--- config.mk ---
export PLATFORM = ihp-sg13g2
export DESIGN_NAME = hazard_scoreboard
export DESIGN_NICKNAME = d
export VERILOG_FILES = /design/src/rtl/hazard_scoreboard.sv
export SDC_FILE = /design/constraint.sdc
export NUM_CORES = 1
export LEC_CHECK = 0
export ABC_AREA = 1
export BUFFER_PORTS_ARGS = -buffer_cell sg13g2_buf_4
export CORE_UTILIZATION = 24
export CTS_BUF_LIST = sg13g2_buf_16
export CTS_CLUSTER_DIAMETER = 100
export DETAILED_ROUTE_END_ITERATION = 7
export GPL_TIMING_DRIVEN = 1
export PLACE_DENSITY = 0.49
export REMOVE_ABC_BUFFERS = 1
export SLEW_MARGIN = 15
export SYNTH_ARGS = -nofsm -noshare
export SYNTH_HDL_FRONTEND = slang
export SYNTH_SLANG_ARGS = --single-unit
export TNS_END_PERCENT = 10
--- constraint.sdc ---
create_clock -name clk -period 1.48 [get_ports clk]
set_clock_uncertainty 0.15 [all_clocks]
set_input_delay 0 -clock clk [delete_from_list [all_inputs] [get_ports clk]]
set_output_delay 0 -clock clk [all_outputs]
set_load 0.1 [all_outputs]
--- src/rtl/hazard_scoreboard.sv ---
// hazard_scoreboard
//   Stall/forward controller for the 5-stage pipeline. It tracks the
//   producers sitting in E, M and W, each with a Tnew countdown that
//   saturates at 0. For each D-stage source operand it finds the nearest
//   producer and decides whether to stall or which stage to forward from.
//   A separate counter models multi-cycle MDU occupancy, so HI/LO users are
//   held until the mult/div result exists.
//
// Ports
//   clk                   pipeline clock, rising edge
//   reset                 asynchronous, active-high; clears slots and MDU counter
//   rs_d, rt_d            D-stage source register addresses
//   rs_used_d, rt_used_d  the source is actually read
//   tuse_rs_d, tuse_rt_d  cycles until D needs that operand
//   dst_d, we_d, tnew_d   D-stage destination, write enable and Tnew
//   mdu_op_d, mdu_div_d   D starts the MDU; div-class when mdu_div_d is set
//   mdu_use_d             D touches HI/LO or starts the MDU
//   stall                 hold F/D and push a bubble into E (combinational)
//   fwd_rs, fwd_rt        0 = RF, 1 = E, 2 = M, 3 = W (combinational)
//   mdu_busy              MDU counter non-zero
module hazard_scoreboard #(
    parameter int AW       = 5,
    parameter int TW       = 2,
    parameter int MULT_LAT = 5,
    parameter int DIV_LAT  = 10
) (
    input  logic          clk,
    input  logic          reset,
    input  logic [AW-1:0] rs_d,
    input  logic [AW-1:0] rt_d,
    input  logic          rs_used_d,
    input  logic          rt_used_d,
    input  logic [TW-1:0] tuse_rs_d,
    input  logic [TW-1:0] tuse_rt_d,
    input  logic [AW-1:0] dst_d,
    input  logic          we_d,
    input  logic [TW-1:0] tnew_d,
    input  logic          mdu_op_d,
    input  logic          mdu_div_d,
    input  logic          mdu_use_d,
    output logic          stall,
    output logic [1:0]    fwd_rs,
    output logic [1:0]    fwd_rt,
    output logic          mdu_busy
);

    localparam int CW = $clog2(DIV_LAT + 1);

    typedef struct packed {
        logic          we;
        logic [AW-1:0] addr;
        logic [TW-1:0] tnew;
        logic          mdu;
        logic          div;
    } slot_t;

    slot_t         e_q, m_q, w_q;
    slot_t         e_d, m_d, w_d;
    logic [CW-1:0] mdu_cnt_q, mdu_cnt_d;

    logic          stall_rs, stall_rt, stall_mdu;

    function automatic logic [TW-1:0] sat_dec(input logic [TW-1:0] t);
        return (t == '0) ? '0 : t - TW'(1);
    endfunction

    function automatic slot_t age_slot(input slot_t s);
        slot_t r;
        r      = s;
        r.tnew = sat_dec(s.tnew);
        return r;
    endfunction

    function automatic logic slot_match(input slot_t s, input logic [AW-1:0] src,
                                        input logic used);
        return s.we && (s.addr == src) && (src != '0) && used;
    endfunction

    // Nearest producer wins: a younger write hides any older one, even an
    // older one whose value is already available.
    function automatic void resolve(input slot_t e, input slot_t m, input slot_t w,
                                    input logic [AW-1:0] src, input logic used,
                                    input logic [TW-1:0] tuse,
                                    output logic stall_o, output logic [1:0] fwd_o);
        logic          hit;
        logic [TW-1:0] ptnew;
        logic [1:0]    pcode;
        hit   = 1'b0;
        ptnew = '0;
        pcode = 2'd0;
        if (slot_match(e, src, used)) begin
            hit = 1'b1; ptnew = e.tnew; pcode = 2'd1;
        end else if (slot_match(m, src, used)) begin
            hit = 1'b1; ptnew = m.tnew; pcode = 2'd2;
        end else if (slot_match(w, src, used)) begin
            hit = 1'b1; ptnew = w.tnew; pcode = 2'd3;
        end
        stall_o = hit && (ptnew > tuse);
        fwd_o   = (hit && (ptnew == '0)) ? pcode : 2'd0;
    endfunction

    always_comb begin
        stall_rs = 1'b0;
        stall_rt = 1'b0;
        fwd_rs   = 2'd0;
        fwd_rt   = 2'd0;
        resolve(e_q, m_q, w_q, rs_d, rs_used_d, tuse_rs_d, stall_rs, fwd_rs);
        resolve(e_q, m_q, w_q, rt_d, rt_used_d, tuse_rt_d, stall_rt, fwd_rt);
    end

    assign mdu_busy  = (mdu_cnt_q != '0);
    // An MDU op still in E has not loaded the counter yet, so it blocks too.
    assign stall_mdu = mdu_use_d && (mdu_busy || e_q.mdu);
    assign stall     = stall_rs || stall_rt || stall_mdu;

    always_comb begin
        m_d = age_slot(e_q);
        w_d = age_slot(m_q);
        e_d = '0;
        if (!stall) begin
            e_d.we   = we_d;
            e_d.addr = dst_d;
            e_d.tnew = sat_dec(tnew_d);
            e_d.mdu  = mdu_op_d;
            e_d.div  = mdu_op_d && mdu_div_d;
        end
    end

    // The counter loads from E regardless of stall; a concurrent bubble has
    // mdu = 0, so the op is counted exactly once.
    always_comb begin
        mdu_cnt_d = mdu_cnt_q;
        if (e_q.mdu) begin
            mdu_cnt_d = e_q.div ? CW'(DIV_LAT) : CW'(MULT_LAT);
        end else if (mdu_cnt_q != '0) begin
            mdu_cnt_d = mdu_cnt_q - CW'(1);
        end
    end

    always_ff @(posedge clk or posedge reset) begin
        if (reset) begin
            e_q       <= '0;
            m_q       <= '0;
            w_q       <= '0;
            mdu_cnt_q <= '0;
        end else begin
            e_q       <= e_d;
            m_q       <= m_d;
            w_q       <= w_d;
            mdu_cnt_q <= mdu_cnt_d;
        end
    end

endmodule

==> impl_metrics.json, run 1 <==
{
  "status": "complete, no violations",
  "whs_path_depth": 6,
  "final_common_cell": "nand2_1",
  "synthToLayoutAreaGrowth_pct": 43.7,
  "hp-start": "mdu_use_d",
  "start_kind": "flop",
  "holdPathEnd": "e_q[3]",
  "multi_input_area_sq_um": 1660,
  "fill_cells": 883,
  "drt_iter0_drc": 72,
  "postSynthCellCount": 239,
  "htree_levels": 3,
  "grt-ovfl-total": 0,
  "insertion_delay_ns": 0.16,
  "slew_violations": 0,
  "period_minus_slack_ns": 1.46,
  "first_pass_iters": 4,
  "place.gp.congestion": 0.482,
  "wl_microns": 6490,
  "cp_num_buf_inv": 6,
  "core_area_sq_um": 13100,
  "drv_fanout": 0,
  "io_buffer_count": 34,
  "die_h_microns": 151,
  "synth_seq_cells": 30,
  "drv_cap": 0,
  "ys_types": 19,
  "synth_seq_area_share": 0.458,
  "hold_class": "input pin to flop",
  "cp_common_cell": "buf_1",
  "path_class": "flop to output pin",
  "final_cells": 312,
  "fin_util": 0.353,
  "fmax_mhz": 684,
  "dp_cells": 282,
  "regArea_sq_um": 1490,
  "r2r-start": "m_q[5]",
  "peakVddDrop_mv": 12.8,
  "die_w_microns": 151,
  "cts-root-buf": "buf_16",
  "ioPinCount": 35,
  "drc": 0,
  "timing.rr.end": "e_q[8]",
  "rrSetupSlack_ns": 0.03,
  "path_max_fanout": 5,
  "cts_buffers": 9,
  "start_util": 0.246,
  "num_rows": 30,
  "dpl.hpwl_microns": 5200,
  "viasPerCell": 5.07,
  "grt_max_degree": 9,
  "hold_viol": 0,
  "drive_above_1_share": 0.340,
  "track_usage": 0.0434,
  "ff2ff_path_depth": 13,
  "grt_pass1_vias": 1767,
  "antenna_found_initial": 0,
  "grt_pass1_wl_microns": 10600,
  "layout_common_cells": "nand2_1, nor2_1, buf_4",
  "p_leak_nw": 553,
  "synth_area_leaders": "dfrbpq_1, nand2_1, nor2_1",
  "clock_path_buffers": 2,
  "ant_nets": 0,
  "path_cells": "inv_2, nor2_1, nor2_2, nand2_1, nor2_2, nand2_2, buf_1, buf_1, buf_1, buf_1, nor2b_1, nor3_2, buf_8",
  "tns_ns": 0,
  "syn_area_sq_um": 3210,
  "clk_pin_slew_worst_paths_ns": 0.02,
  "yosys.area.top_type_share": 0.458,
  "crit_family": "simple AND/OR/NAND/NOR gates",
  "dr_total_vias": 1581,
  "setup_viol": 0,
  "num_antenna_cells": 0,
  "rsz0062_at_grt": "true",
  "cts.sinks": 30,
  "critPathSlowestCell": "dfrbpq_2",
  "min_period_over_period": 0.988,
  "relSlewSlack": 0.908,
  "worst_pin_slew_ns": 0.230,
  "ys_warn_count": 1,
  "p_total_mw": 2.95,
  "taps": 0,
  "cp_data_arrival_time_ns": 1.31,
  "cp-end-kind": "output pin",
  "yosysTopAreaCell": "dfrbpq_1",
  "nets": 341,
  "die_area_sq_um": 22700,
  "power_per_cell_area_nw_per_um2": 639,
  "required_ns": 1.33,
  "avgSynthCellArea_sq_um": 13.4,
  "cts_tree": "done",
  "wire_per_inst_microns": 20.8,
  "slowest_delay_ns": 0.19
}
## tightest hold or removal path: stages
cell	delay [ns]
buf_4	0.06
nand2_1	0.05
nand2_1	0.04
nor2_2	0.04
nand3_1	0.05
nor2b_1	0.03
## worst max-delay path by stage
stage / from / endpoint / slack [ns] / depth (start not counted)
after floorplan: e_q[8] / fwd_rs[1] / -0.39 / 8
after global placement: e_q[4] / stall / -0.07 / 12
after detailed placement: e_q[4] / stall / -0.05 / 12
after CTS: m_q[5] / stall / 0.004 / 12
after global routing: m_q[7] / fwd_rt[1] / -0.11 / 13
final: m_q[7] / fwd_rt[1] / 0.02 / 13
## flip-flops by register name, summed over array words and instances, names as in the netlist
name and flops:
e_q 10, m_q 8, w_q 8, mdu_cnt_q 4
## cell usage after synthesis
cell      count
xnor2_1       9
nor2b_2       3
nor3_1        4
nand2b_1      4
a21oi_1       9
inv_2         3
a21o_1        1
nor2_1       44
and2_1        2
nor2b_1      12
inv_1        28
nand2_2       7
xor2_1        7
nand2_1      54
buf_4         1
nor2_2        4
dfrbpq_1     30
nand3_1      15
o21ai_1       2
## kinds of logic after synthesis
logic type	count (synthesis)	synth area share
AO/OA/AOI/OAI	12	0.0351
AND/OR/NAND/NOR	149	0.376
XOR/XNOR	16	0.0724
buffers and inverters	32	0.0588
flip-flops	30	0.458
## layer usage
metal / up-vias / global-route usage / wire (microns)
Metal1: 899 / - / -
Metal2: 676 / 0.105 / 3510
Metal3: 6 / 0.0721 / 2960
Metal4: 0 / 0 / 22
Metal5: - / 0 / 0
## through the flow
| stage | worst slack (ns) | hold WS [ns] | area [sq um] |
|---|---|---|---|
| after global routing | -0.114 | 0.0613 | 4610 |
| after global placement | -0.0725 | 0.00416 | 3760 |
| final | 0.0182 | 0.0129 | 4610 |
| after CTS | 0.00359 | 0.0128 | 4510 |
| after detailed placement | -0.0521 | 0.00440 | 3760 |
| after floorplan | -0.390 | -0.0605 | 3190 |
## timing repair
action | 4_1_cts | 5_1_grt
setup endpoints to repair | 12 | 15
gates resized for setup | 21 | 29
hold buffers | 11 | 0
hold endpoints to repair | 10 | 0
setup buffers | 7 | 1
pin swaps | 5 | 18
## layout make-up
| cell class | instances | area share |
|---|---|---|
| multi-input cells | 177 | 0.360 |
| flip-flops and latches | 30 | 0.323 |
| clock buffers | 9 | 0.0885 |
| inverters | 31 | 0.0397 |
| repair buffers | 63 | 0.186 |
| clock inverters | 2 | 0.00236 |
## where the power goes
| group | internal, mW | switching, mW |
|---|---|---|
| Clock | 0.884 | 0.297 |
| Combinational | 0.200 | 0.232 |
| Sequential | 1.27 | 0.0643 |
| Total | 2.35 | 0.593 |
(Power assumes the default switching activity.)
==> run 2: changes to the inputs <==
--- a/config.mk
+++ b/config.mk
@@ -5,7 +5,6 @@
 export SDC_FILE = /design/constraint.sdc
 export NUM_CORES = 1
 export LEC_CHECK = 0
-export ABC_AREA = 1
 export BUFFER_PORTS_ARGS = -buffer_cell sg13g2_buf_4
 export CORE_UTILIZATION = 24
 export CTS_BUF_LIST = sg13g2_buf_16
==> run 2 against run 1 <==
  * The run now ends with negative setup slack unresolved
  * Hold slack gained 0.0042 ns
  * Setup slack lost 0.35 ns
  * First-iteration DRC count shrank 6.9%
  * Count of clock-buffer cells in the layout is the same
  * Via count shrank 0.51%
  * Clock power is essentially flat
  * Flip-flop and latch count is the same
  * Combinational power grew 14%
  * Critical path type unchanged
  * Critical endpoint is now stall
  * Largest cell class unchanged
  * Largest power group unchanged
==> impl_metrics.json, run 2 <==
{
  "yosys.area.top_type_share": 0.479,
  "drc": 0,
  "grt_pass1_vias": 1697,
  "path_max_fanout": 6,
  "final_common_cell": "buf_1",
  "worst_slack_ns": -0.333,
  "crit_family": "simple AND/OR/NAND/NOR gates",
  "syn_area_sq_um": 3070,
  "yosysTopAreaCell": "dfrbpq_1",
  "synth_common_cells": "dfrbpq_1, xnor2_1, nand2_1",
  "period_minus_slack_ns": 1.81,
  "slew_violations": 0,
  "core_area_sq_um": 12300,
  "synth_ff_type": "dfrbpq_1",
  "grt_max_degree": 9,
  "die_area_sq_um": 21900,
  "status": "finished, violations left",
  "grtUsagemetal2": 0.0992,
  "wire_per_inst_microns": 21.5,
  "top_register": "e_q",
  "start_util": 0.249,
  "slowest_delay_ns": 0.26,
  "dpl.hpwl_microns": 5260,
  "drv_fanout": 0,
  "clk_pin_slew_worst_paths_ns": 0.02,
  "insertion_delay_ns": 0.16,
  "first_pass_iters": 4,
  "min_period_over_period": 1.23,
  "wl_microns": 6390,
  "place.gp.congestion": 0.486,
  "largest_reg_flops": 10,
  "num_rows": 29,
  "grt_pass1_wl_microns": 10100,
  "cts_buffers": 9,
  "fin_util": 0.385,
  "cp_data_arrival_time_ns": 1.66,
  "path_class": "flop to output pin",
  "cts_tree": "done",
  "relSlewSlack": 0.878,
  "ys_types": 25,
  "die_h_microns": 148,
  "hold_viol": 0,
  "htree_levels": 3,
  "metal4_usage": 0,
  "top_usage_layer": "Metal2",
  "grt-ovfl-total": 0,
  "track_usage": 0.0422,
  "io_buffer_count": 34,
  "largestRegisters": "e_q: 10 flops, m_q: 8 flops, w_q: 8 flops",
  "ant_nets": 0,
  "synth_area_leaders": "dfrbpq_1, xnor2_1, xor2_1",
  "synth_seq_cells": 30,
  "fmax_mhz": 551,
  "violations": "negative setup slack",
  "drt_iter0_drc": 67,
  "num_antenna_cells": 0,
  "cts.sinks": 30,
  "power_per_cell_area_nw_per_um2": 633,
  "drv_cap": 0,
  "grtUsagemetal3": 0.0723,
  "ys_warn_count": 1,
  "taps": 0,
  "avgSynthCellArea_sq_um": 16.8,
  "synth_seq_area_share": 0.479,
  "worst_pin_slew_ns": 0.306,
  "die_w_microns": 148,
  "layout_common_cells": "buf_1, dfrbpq_1, buf_4",
  "antenna_found_initial": 0,
  "clock_path_buffers": 2,
  "p_leak_nw": 506,
  "yosysMostFrequentCell": "dfrbpq_1",
  "dr_total_vias": 1573,
  "peakVddDrop_mv": 9.40,
  "cp_num_buf_inv": 3,
  "synthToLayoutAreaGrowth_pct": 54.7,
  "required_ns": 1.33,
  "rsz0062_at_grt": "true",
  "ioPinCount": 35,
  "cts-root-buf": "buf_16",
  "cp-end-kind": "output pin",
  "start_kind": "flop",
  "critPathSlowestCell": "or4_1",
  "drive_above_1_share": 0.222,
  "hold_class": "input pin to async pin",
  "viasPerCell": 5.30,
  "setup_viol": 15,
  "nets": 326,
  "postSynthCellCount": 182,
  "p_total_mw": 3.00,
  "path_cells": "xnor2_1, nand4_1, or4_1, a221oi_1, buf_2, nor3_2, a221oi_1, buf_2, nand2_2, buf_8"
}
## run 2: changes by cell type after synthesis, moves of 9 or more
cell     change
inv_1       -19
nand2_1     -37
nand3_1      -9
nor2_1      -34
nor2b_1      -9
o21ai_1      +9
xnor2_1     +11
## run 2: routing by layer
layer	share of wire	wire length [microns]
Metal5	0	0
Metal4	0.011	69
Metal3	0.46	2930
Metal2	0.53	3390
## run 2: area by class of cell
class,instances,area [sq um]
Fill cell,788,7570
Multi-Input combinational cell,141,1590
Sequential cell,30,1470
Timing Repair Buffer,106,1220
Clock buffer,9,408
Inverter,9,49.0
Clock inverter,2,10.9
## run 2: through the flow
stage          area [sq um]  cells  setup slack [ns]  hold slack, ns  TNS [ns]
3_5_place_dp           4020    272            -0.331         0.00494     -3.63
5_1_grt                4740    297            -0.455          0.0387     -5.98
4_1_cts                4700    295            -0.353          0.0321     -4.04
3_3_place_gp           4020    272            -0.285         0.00522     -3.13
6_report               4740    297            -0.333          0.0170     -4.26
2_1_floorplan          3050    180            -0.634         -0.0595     -5.42
## run 2: final timing paths
check	start	end	slack, ns	depth (start not counted)
min	reset	e_q[9]	0.02	2
max	m_q[5]	stall	-0.33	10
max in group asynchronous	reset	mdu_cnt_q[3]	0.87	3
min in group clk	mdu_use_d	e_q[3]	0.06	4
max reg2reg	m_q[5]	e_q[0]	-0.33	10
min reg2reg	e_q[6]	m_q[6]	0.09	0
## run 2: worst reg2reg max path, delay by kind of cell, from the launching register on
kind | cells | stage delay (ns)
AOI/OAI and AO/OA | 2 | 0.29
buffers and inverters | 3 | 0.38
and+or+nand+nor | 4 | 0.58
xor gates and xnor gates | 1 | 0.10
DFF | 1 | 0.18
## run 2: logic make-up (layout without fill, tap and decap cells)
group / Yosys count / in the layout / synth area share
compound gates: 27 / 27 / 0.0964
xor+xnor: 29 / 29 / 0.137
buf+inv: 11 / 126 / 0.0213
flops: 30 / 30 / 0.479
mux: 1 / 1 / 0.00592
simple gates: 84 / 84 / 0.260
## run 2: where the power goes
group          switching [mW]  internal (mW)
clock                   0.300          0.884
combinational           0.239          0.253
sequential             0.0659           1.26
total                   0.606           2.40
## run 2: repair_timing
item                       4_1_cts  5_1_grt
setup endpoints to repair       15       15
hold endpoints to repair        10        0
setup buffers                    2        2
gates resized for setup         11        8
pin swaps                        6       13
hold buffers                    10        0
==> run 3: changes to the inputs <==
--- a/config.mk
+++ b/config.mk
@@ -6,6 +6,7 @@
 export NUM_CORES = 1
 export LEC_CHECK = 0
 export BUFFER_PORTS_ARGS = -buffer_cell sg13g2_buf_4
+export CORE_ASPECT_RATIO = 1.25
 export CORE_UTILIZATION = 24
 export CTS_BUF_LIST = sg13g2_buf_16
 export CTS_CLUSTER_DIAMETER = 100
==> run 3 against run 2 <==
  * The run still ends with negative setup slack unresolved
  * Combinational power grew 5.1%
  * Core utilization shrank 0.31 points
  * Hold slack improved by 0.0050 ns
  * Clock power barely moved
==> impl_metrics.json, run 3 (same netlist as run 2, synthesis figures left out) <==
{
  "status": "finished, violations left",
  "violations": "negative setup slack",
  "grt_max_degree": 9,
  "peakVddDrop_mv": 5.90,
  "largest_reg_flops": 10,
  "drive_above_1_share": 0.211,
  "cp-end-kind": "output pin",
  "final_common_cell": "buf_1",
  "cp_data_arrival_time_ns": 1.69,
  "hold_viol": 0,
  "place.gp.congestion": 0.478,
  "p_total_mw": 3.01,
  "ioPinCount": 35,
  "slew_violations": 0,
  "start_util": 0.244,
  "holdWs_ns": 0.0220,
  "dpl.hpwl_microns": 5390,
  "multi_input_area_sq_um": 1590,
  "tns_ns": -4.52,
  "die_area_sq_um": 22000,
  "antenna_found_initial": 0,
  "num_rows": 33,
  "worst_pin_slew_ns": 0.288,
  "final_cells": 304,
  "worst_slack_ns": -0.357,
  "timing.rr.end": "e_q[2]",
  "dr_total_vias": 1644,
  "drv_fanout": 0,
  "die_w_microns": 136,
  "largestRegisters": "e_q: 10 flops, m_q: 8 flops, w_q: 8 flops",
  "wire_per_inst_microns": 21.5,
  "required_ns": 1.33,
  "cts_buffers": 9,
  "ff2ff_path_depth": 10,
  "power_per_cell_area_nw_per_um2": 626,
  "path_class": "flop to output pin",
  "layout_common_cells": "buf_1, dfrbpq_1, buf_4",
  "relSlewSlack": 0.885,
  "synthToLayoutAreaGrowth_pct": 56.7,
  "rsz0062_at_grt": "true",
  "fmax_mhz": 544,
  "top_register": "e_q",
  "min_period_over_period": 1.24,
  "p_switching_mw": 0.601,
  "num_antenna_cells": 0,
  "power_frac_comb": 0.172,
  "cts-root-buf": "buf_16",
  "htree_levels": 3,
  "taps": 0,
  "insertion_delay_ns": 0.16,
  "grt_pass1_wl_microns": 10500,
  "nets": 333,
  "path_max_fanout": 3,
  "r2r-start": "m_q[6]",
  "wl_microns": 6530,
  "first_pass_iters": 4,
  "core_area_sq_um": 12600,
  "io_buffer_count": 34,
  "cts_tree": "done",
  "dp_cells": 277,
  "viasPerCell": 5.41,
  "cts.sinks": 30,
  "die_h_microns": 161,
  "clock_path_buffers": 2,
  "hold_class": "input pin to async pin",
  "grt_pass1_vias": 1749,
  "track_usage": 0.0443,
  "grt-ovfl-total": 0,
  "setup_viol": 15,
  "sw_frac_of_total": 0.200,
  "drt_iter0_drc": 84,
  "seqPwrFrac": 0.439,
  "rrSetupSlack_ns": -0.34,
  "ant_nets": 0,
  "drc": 0,
  "start_kind": "flop",
  "clk_pin_slew_worst_paths_ns": 0.02,
  "fill_cells": 812,
  "period_minus_slack_ns": 1.84,
  "pwr-share-clk": 0.389,
  "drv_cap": 0,
  "p_leak_nw": 518,
  "internal-power_mw": 2.41,
  "regArea_sq_um": 1470
}
[run 3: what timing repair did]
action,in CTS,in global routing
endpoints found under the hold margin,10,0
gates resized for setup,15,2
pin swaps,9,7
setup buffers,3,3
endpoints found under the setup margin,15,15
hold buffers,10,0
[run 3: area by class of cell]
type                    instances  area share
clock inverters                 2     0.00227
flip-flops and latches         30       0.306
multi-input cells             141       0.330
clock buffers                   9      0.0849
repair buffers                113       0.266
inverters                       9      0.0102
[run 3: worst max-delay path, cell delays in order, from the launching register on]
cell and delay, ns:
dfrbpq_2 0.18, xnor2_1 0.10, nand4_1 0.21, or4_1 0.25
a221oi_1 0.17, buf_2 0.13, nor3_2 0.04, a221oi_1 0.10
buf_2 0.12, buf_8 0.07, nand2_2 0.05, buf_8 0.11
[run 3: worst max-delay path by stage]
stage               depth (start not counted)  slack [ns]    start     end
finish                                     11       -0.36   m_q[6]   stall
global route                               11       -0.49   m_q[6]   stall
CTS                                        11       -0.38   m_q[7]   stall
detailed placement                          9       -0.34   m_q[6]  e_q[6]
global placement                           10       -0.25  rt_d[2]  e_q[5]
floorplan                                   7       -0.63   m_q[6]   stall
[run 3: power by group through the flow]
stage | combinational (mW) | sequential, mW | clock (mW)
2_1_floorplan | 0.271 | 1.32 | 0
3_3_place_gp | 0.468 | 1.33 | 0
3_5_place_dp | 0.471 | 1.33 | 0
4_1_cts | 0.519 | 1.32 | 1.19
5_1_grt | 0.565 | 1.34 | 1.23
6_report | 0.517 | 1.32 | 1.17
[run 3: stage by stage]
step	setup slack, ns	util	area, sq um
finish	-0.357	0.382	4810
global route	-0.494	0.382	4810
CTS	-0.376	0.380	4780
detailed placement	-0.340	0.323	4060
global placement	-0.255	0.323	4060
floorplan	-0.634	-	3050
[run 3: per-layer routing]
metal,global-route usage,wire (microns)
Metal3,0.0631,2620
Metal2,0.119,3810
Metal4,0,102
Metal5,0,2
